**config.mk**
```make
export PLATFORM = ihp-sg13g2
export DESIGN_NAME = hilo_muldiv_ctrl
export DESIGN_NICKNAME = d
export VERILOG_FILES = /design/src/rtl/hilo_muldiv_ctrl_pkg.sv /design/src/rtl/hilo_muldiv_ctrl_divider.sv /design/src/rtl/hilo_muldiv_ctrl.sv
export SDC_FILE = /design/constraint.sdc
export NUM_CORES = 2
export LEC_CHECK = 0
export BUFFER_PORTS_ARGS = -buffer_cell sg13g2_buf_2
export CAP_MARGIN = 20
export CORE_AREA = 18 18 570 573
export CTS_CLUSTER_DIAMETER = 40
export DETAILED_ROUTE_END_ITERATION = 10
export DIE_AREA = 0 0 588 591
export GPL_ROUTABILITY_DRIVEN = 0
export PLACE_DENSITY_LB_ADDON = 0.2
export SETUP_SLACK_MARGIN = 0.15
export SLEW_MARGIN = 20
export SYNTH_ARGS = -nofsm -noshare
export SYNTH_HDL_FRONTEND = slang
export SYNTH_SLANG_ARGS = --single-unit
```
**constraint.sdc**
```tcl
create_clock -name clk -period 7.6 [get_ports clk]
set_clock_uncertainty 0.1 [all_clocks]
set_input_delay 0.38 -clock clk [delete_from_list [all_inputs] [get_ports clk]]
set_output_delay 0.38 -clock clk [all_outputs]
set_load 0.02 [all_outputs]
```
**src/rtl/hilo_muldiv_ctrl_pkg.sv**
```systemverilog
// Shared types for the HI/LO multiply/divide sequencer.
package hilo_muldiv_ctrl_pkg;

  typedef logic [31:0] word_t;

  typedef enum logic [2:0] {
    MD_MULT  = 3'd0,
    MD_MULTU = 3'd1,
    MD_DIV   = 3'd2,
    MD_DIVU  = 3'd3,
    MD_MTHI  = 3'd4,
    MD_MTLO  = 3'd5
  } muldiv_op_t;

  typedef enum logic [1:0] {
    ST_IDLE = 2'd0,
    ST_MUL  = 2'd1,
    ST_DIV  = 2'd2,
    ST_FIN  = 2'd3
  } md_state_t;

  localparam int DIV_ITERS = 32;

  // True for ops that occupy the sequencer for more than one cycle.
  function automatic logic op_is_arith(input muldiv_op_t op);
    case (op)
      MD_MULT, MD_MULTU, MD_DIV, MD_DIVU: return 1'b1;
      default:                            return 1'b0;
    endcase
  endfunction

  // True for the signed variants.
  function automatic logic op_is_signed(input muldiv_op_t op);
    case (op)
      MD_MULT, MD_DIV: return 1'b1;
      default:         return 1'b0;
    endcase
  endfunction

  // Two's-complement negate when neg is set.
  function automatic word_t neg_if(input logic neg, input word_t v);
    if (neg) begin
      return (~v) + 32'd1;
    end else begin
      return v;
    end
  endfunction

  // Magnitude of v when interpreted as signed (sgn=1), else v unchanged.
  function automatic word_t abs_if(input logic sgn, input word_t v);
    return neg_if(sgn & v[31], v);
  endfunction

endpackage

```
**src/rtl/hilo_muldiv_ctrl_divider.sv**
```systemverilog
// Unsigned restoring divider: one quotient bit per cycle, 32 cycles per divide.
// Divide by zero naturally yields quotient 0xFFFFFFFF and remainder = dividend.
module muldiv_divider
  import hilo_muldiv_ctrl_pkg::*;
(
  input  logic  clk,
  input  logic  resetn,
  input  logic  start,
  input  logic  abort,
  input  word_t dividend,
  input  word_t divisor,
  output logic  done,
  output word_t quotient,
  output word_t remainder
);

  localparam logic [4:0] LAST_ITER = 5'(DIV_ITERS - 1);

  logic       busy_q, busy_d;
  logic [4:0] iter_q, iter_d;
  word_t      rem_q, rem_d;
  word_t      quo_q, quo_d;
  word_t      dvs_q, dvs_d;
  logic [32:0] shifted_s;
  logic [32:0] trial_s;

  // One restoring step: shift in the next dividend bit and try to subtract.
  always_comb begin
    shifted_s = {rem_q, quo_q[31]};
    trial_s   = shifted_s - {1'b0, dvs_q};
  end

  // Load on start, iterate while busy, drop everything on abort.
  always_comb begin
    busy_d = busy_q;
    iter_d = iter_q;
    rem_d  = rem_q;
    quo_d  = quo_q;
    dvs_d  = dvs_q;
    if (abort) begin
      busy_d = 1'b0;
      iter_d = 5'd0;
    end else if (start) begin
      busy_d = 1'b1;
      iter_d = 5'd0;
      rem_d  = 32'd0;
      quo_d  = dividend;
      dvs_d  = divisor;
    end else if (busy_q) begin
      iter_d = iter_q + 5'd1;
      quo_d  = {quo_q[30:0], ~trial_s[32]};
      if (iter_q == LAST_ITER) begin
        busy_d = 1'b0;
      end else begin
        busy_d = 1'b1;
      end
      if (trial_s[32]) begin
        rem_d = shifted_s[31:0];
      end else begin
        rem_d = trial_s[31:0];
      end
    end else begin
      busy_d = 1'b0;
    end
  end

  // Divider registers with synchronous active-low reset.
  always_ff @(posedge clk) begin
    if (!resetn) begin
      busy_q <= 1'b0;
      iter_q <= 5'd0;
      rem_q  <= 32'd0;
      quo_q  <= 32'd0;
      dvs_q  <= 32'd0;
    end else begin
      busy_q <= busy_d;
      iter_q <= iter_d;
      rem_q  <= rem_d;
      quo_q  <= quo_d;
      dvs_q  <= dvs_d;
    end
  end

  // done marks the cycle the final bit is produced; results are in
  // quotient/remainder on the following cycle.
  assign done      = busy_q && (iter_q == LAST_ITER);
  assign quotient  = quo_q;
  assign remainder = rem_q;

endmodule

```
**src/rtl/hilo_muldiv_ctrl.sv**
```systemverilog
// HI/LO write sequencer: MTHI/MTLO in one cycle, fixed-latency multiply,
// 32-iteration divide. Sole writer of the HI/LO register pair.
module hilo_muldiv_ctrl
  import hilo_muldiv_ctrl_pkg::*;
#(
  parameter int MUL_LATENCY = 4
)
(
  input  logic        clk,
  input  logic        resetn,
  input  logic        req_valid,
  input  muldiv_op_t  req_op,
  input  logic [31:0] req_a,
  input  logic [31:0] req_b,
  input  logic        flush,
  output logic        stall,
  output logic        hi_write,
  output logic        lo_write,
  output logic [31:0] hi_data,
  output logic [31:0] lo_data
);

  // The MUL state holds for MUL_LATENCY-1 cycles; the counter reaches zero
  // in the last of them.
  localparam logic [3:0] MUL_CNT_INIT = (MUL_LATENCY > 1) ? 4'(MUL_LATENCY - 2) : 4'd0;

  md_state_t  state_q, state_d;
  logic [3:0] cnt_q, cnt_d;
  logic       sgn_q, sgn_d;
  logic       div_q, div_d;
  word_t      a_q, a_d;
  word_t      b_q, b_d;

  logic        accept_s;
  logic        req_div_s;
  logic        req_sgn_s;
  logic        div_done_s;
  word_t       div_quo_s;
  word_t       div_rem_s;
  logic signed [32:0] ea_s;
  logic signed [32:0] eb_s;
  logic signed [63:0] prod_s;
  word_t       fin_hi_s;
  word_t       fin_lo_s;

  // Request decode; a multi-cycle op is taken only in IDLE and never under flush.
  always_comb begin
    req_div_s = (req_op == MD_DIV) || (req_op == MD_DIVU);
    req_sgn_s = op_is_signed(req_op);
    accept_s  = resetn && !flush && (state_q == ST_IDLE) && req_valid && op_is_arith(req_op);
  end

  muldiv_divider u_divider (
    .clk       (clk),
    .resetn    (resetn),
    .start     (accept_s && req_div_s),
    .abort     (flush),
    .dividend  (abs_if(req_sgn_s, req_a)),
    .divisor   (abs_if(req_sgn_s, req_b)),
    .done      (div_done_s),
    .quotient  (div_quo_s),
    .remainder (div_rem_s)
  );

  // FIN-cycle results: product from latched operands, divide with sign fix-up.
  always_comb begin
    ea_s   = {sgn_q & a_q[31], a_q};
    eb_s   = {sgn_q & b_q[31], b_q};
    prod_s = 64'(ea_s) * 64'(eb_s);
    if (div_q) begin
      fin_lo_s = neg_if(sgn_q & (a_q[31] ^ b_q[31]), div_quo_s);
      fin_hi_s = neg_if(sgn_q & a_q[31], div_rem_s);
    end else begin
      fin_lo_s = prod_s[31:0];
      fin_hi_s = prod_s[63:32];
    end
  end

  // FSM state register.
  always_ff @(posedge clk) begin
    if (!resetn) begin
      state_q <= ST_IDLE;
    end else begin
      state_q <= state_d;
    end
  end

  // FSM next-state logic; flush always returns to IDLE.
  always_comb begin
    state_d = state_q;
    case (state_q)
      ST_IDLE: begin
        if (accept_s) begin
          if (req_div_s) begin
            state_d = ST_DIV;
          end else if (MUL_LATENCY > 1) begin
            state_d = ST_MUL;
          end else begin
            state_d = ST_FIN;
          end
        end else begin
          state_d = ST_IDLE;
        end
      end
      ST_MUL: begin
        if (cnt_q == 4'd0) begin
          state_d = ST_FIN;
        end else begin
          state_d = ST_MUL;
        end
      end
      ST_DIV: begin
        if (div_done_s) begin
          state_d = ST_FIN;
        end else begin
          state_d = ST_DIV;
        end
      end
      ST_FIN:  state_d = ST_IDLE;
      default: state_d = ST_IDLE;
    endcase
    if (flush) begin
      state_d = ST_IDLE;
    end else begin
      state_d = state_d;
    end
  end

  // Operand latch on accept and multiply countdown.
  always_comb begin
    cnt_d = cnt_q;
    sgn_d = sgn_q;
    div_d = div_q;
    a_d   = a_q;
    b_d   = b_q;
    if (accept_s) begin
      cnt_d = MUL_CNT_INIT;
      sgn_d = req_sgn_s;
      div_d = req_div_s;
      a_d   = req_a;
      b_d   = req_b;
    end else if ((state_q == ST_MUL) && (cnt_q != 4'd0)) begin
      cnt_d = cnt_q - 4'd1;
    end else begin
      cnt_d = cnt_q;
    end
  end

  // Counter and operand registers.
  always_ff @(posedge clk) begin
    if (!resetn) begin
      cnt_q <= 4'd0;
      sgn_q <= 1'b0;
      div_q <= 1'b0;
      a_q   <= 32'd0;
      b_q   <= 32'd0;
    end else begin
      cnt_q <= cnt_d;
      sgn_q <= sgn_d;
      div_q <= div_d;
      a_q   <= a_d;
      b_q   <= b_d;
    end
  end

  // FSM outputs; reset and flush silence stall and both strobes.
  always_comb begin
    stall    = 1'b0;
    hi_write = 1'b0;
    lo_write = 1'b0;
    hi_data  = 32'd0;
    lo_data  = 32'd0;
    if (!resetn || flush) begin
      stall    = 1'b0;
    end else begin
      case (state_q)
        ST_IDLE: begin
          stall = req_valid && op_is_arith(req_op);
          if (req_valid && (req_op == MD_MTHI)) begin
            hi_write = 1'b1;
            hi_data  = req_a;
          end else begin
            hi_write = 1'b0;
          end
          if (req_valid && (req_op == MD_MTLO)) begin
            lo_write = 1'b1;
            lo_data  = req_a;
          end else begin
            lo_write = 1'b0;
          end
        end
        ST_MUL, ST_DIV: stall = 1'b1;
        ST_FIN: begin
          hi_write = 1'b1;
          lo_write = 1'b1;
          hi_data  = fin_hi_s;
          lo_data  = fin_lo_s;
        end
        default: stall = 1'b0;
      endcase
    end
  end

endmodule
```
==> qor.yml <==
drv_cap: 0
start_util_pct: 39.76
cts_max_path_buffers: 3
final_hold_viol_count: 0
final_nets: 11660
utilization_pct: 40.57
cpMostUsedCell: "o21ai_1"
fmax_ghz: 0.1375
critical-path-max-stage-delay_ps: 220
final_common_cell: "nand2_1"
cp_max_fo: 8
synth_cells: 11350
grt_pass1_vias: 65650
clk_pin_slew_ps: 20
synth_top_area_cell: "xnor2_1"
ir_drop_uv: 5223
synth_area_per_cell_um2: 10.66
max_slew_margin_pct: 75.75
yosys.area_share.simple_pct: 31.64
synth_comb_area_leader: "simple AND/OR/NAND/NOR gates"
die_y_um: 591
power_mw: 3.138
grt_pass1_wl_um: 464900
fp-row-count: 146
drive_gt1_share_pct: 5.265
place_area_mm2: 0.1173
route.detailed.drc: 0
yosysWarnings: 1
violations: "fanout limit"
end_kind: "output pin"
place_ws_ps: 158.5
numCtsBuffers: 49
synth_area_leaders: "xnor2_1 22%, nand2_1 12%, o21ai_1 8.2%"
dpl.hpwl_um: 270000
cts_root_buffer: "buf_16"
synth_compound_area_share_pct: 19.17
ys_seq_area_share_pct: 7.043
synth_xor_area_share_pct: 29.40
hp-class: "primary input to register"
n_tap_cell: 0
wl_per_cell_um: 27.29
clock_latency_ps: 330
cp_slowest_cell: "xnor2_1"
clock-sinks: 174
status: "finished, violations left"
finalCritPeriodShare_pct: 95.71
critPathRequiredTime_ps: 7120
nFillCells: 20310
io_buffers: 137
synthToLayoutAreaGrowth_pct: 2.015
routed_wl_um: 316700
coreArea_mm2: 0.3044
final_max_slew_viol_count: 0
critical_path_class: "register to output pin"
synth_top_area_share_pct: 22.22
io_pins: 138
die-area_mm2: 0.3475
die_width_um: 588
cts_tree: "done"
power.density_mw_per_mm2: 25.41
worst_pin_slew_ps: 608.0
drt_iter0_drc: 4822
grt_overflow: 0
final_area_mm2: 0.1235
synth_cell_type_count: 36
crit_arrival_ps: 6790
synthesis.area_mm2: 0.1210
synth-seq-cells: 174
rsz0062_at_grt: "true"
p_leak_nw: 11690
grt_max_degree: 17
drv_fanout: 1
place_inst: 11180
grtUsageTotal_pct: 11.19
postRouteAntennaNets: 0
htree_levels: 5
dr.pass1.iters: 5
antenna_found_initial: 5
dr_total_vias: 72660
synth_mux_area_share_pct: 0.6147
via_per_inst: 6.261
start_kind: "register"
layout_common_cells: "2008 x nand2_1, 1853 x xnor2_1, 1089 x o21ai_1"
setup_viol: 0
period_needed_ps: 7274
layout.cells.non_filler: 11610
worst_slack_ps: 326.3
power breakdown:
group	total [mW]	internal, mW	switching [mW]
clock network	1.39	0.941	0.439
registers	1.27	1.26	0.0159
logic	0.473	0.163	0.309
timing repair:
action | CTS | global route
hold buffers | 0 | 0
endpoints found under the setup margin | 12 | 15
pin swaps | 41 | 284
setup buffers | 55 | 304
cloned | 0 | 0
resized for setup | 22 | 209
kinds of logic (layout without fill, tap and decap cells):
kind of cell           after synthesis  after routing
multiplexers                        41             41
AND/OR/NAND/NOR                   4673           4673
XOR/XNOR                          2451           2451
AO/OA/AOI/OAI                     2378           2378
buffers and inverters             1632           1713
flip-flops                         174            174
other                                1            175
final cells by class:
class                   instances  area, um^2  area share, %
tie cells                     174        1263          1.023
clock inverters                14       76.20        0.06172
repair buffers               1382       11660          9.443
inverters                     268        1462          1.184
diodes                          1       5.443       0.004408
clock buffers                  49        2223          1.800
multi-input cells            9543       98200          79.53
flip-flops and latches        174        8588          6.955
through the flow:
stage	hold slack, ps	TNS (ps)
2_1_floorplan	173.2	0
3_3_place_gp	190.3	0
6_report	150.2	0
3_5_place_dp	195.2	0
4_1_cts	57.99	0
5_1_grt	52.55	-715.0
worst max-delay path: cells and delay by family, from the launching register on:
family	cells	cell delay, ps
AO/OA/AOI/OAI	22	2740
XOR/XNOR	8	1220
buffers and inverters	13	1630
flip-flops	1	200
AND/OR/NAND/NOR	6	670
routing by layer:
metal	GRT usage, %	share of wire [%]	wire (um)
Metal4	0.6648	6.7	21070
Metal3	17.07	41	130300
Metal2	28.03	52	164600
Metal5	0.03584	0.21	653
synthesized netlist by cell type:
master and n:
a21o_1 205, a21oi_1 742, a21oi_2 12, a221oi_1 63, a22oi_1 267, and2_1 309
and3_1 54, and4_1 25, buf_1 981, buf_16 17, buf_2 178, buf_4 79
buf_8 109, dfrbpq_1 174, inv_1 268, mux2_1 41, nand2_1 2020, nand2_2 5
nand2b_1 244, nand3_1 183, nand3b_1 26, nand4_1 178, nor2_1 891, nor2_2 2
nor2b_1 157, nor3_1 199, nor3_2 1, nor4_1 37, nor4_2 7, o21ai_1 1089
or2_1 271, or3_1 53, or4_1 11, tiehi 1, xnor2_1 1853, xor2_1 598
state kept, by name, summed over array words and instances (netlist names):
signal,cells
u_divider.dvs_q,32
state_q,2
u_divider.iter_q,5
a_q,32
div_q,1
u_divider.remainder,32
sgn_q,1
cnt_q,4
u_divider.quotient,32
u_divider.busy_q,1
b_q,32
path summary, 6_finish.rpt:
check / slack (ps) / cells after the start / startpoint / to
setup / recovery: 330 / 49 / b_q[4]$_SDFFE_PN0P_ / hi_data[31]
hold / removal: 150 / 2 / req_op[1] / state_q[0]$_SDFF_PP0_
setup reg to reg: 1440 / 40 / u_divider.quotient[31]$_SDFFE_PN0P_ / u_divider.remainder[17]$_SDFFE_PN0P_
hold reg to reg: 200 / 2 / u_divider.dvs_q[19]$_SDFFE_PN0P_ / u_divider.dvs_q[19]$_SDFFE_PN0P_
Note: power is estimated with default switching activity, not from simulation.
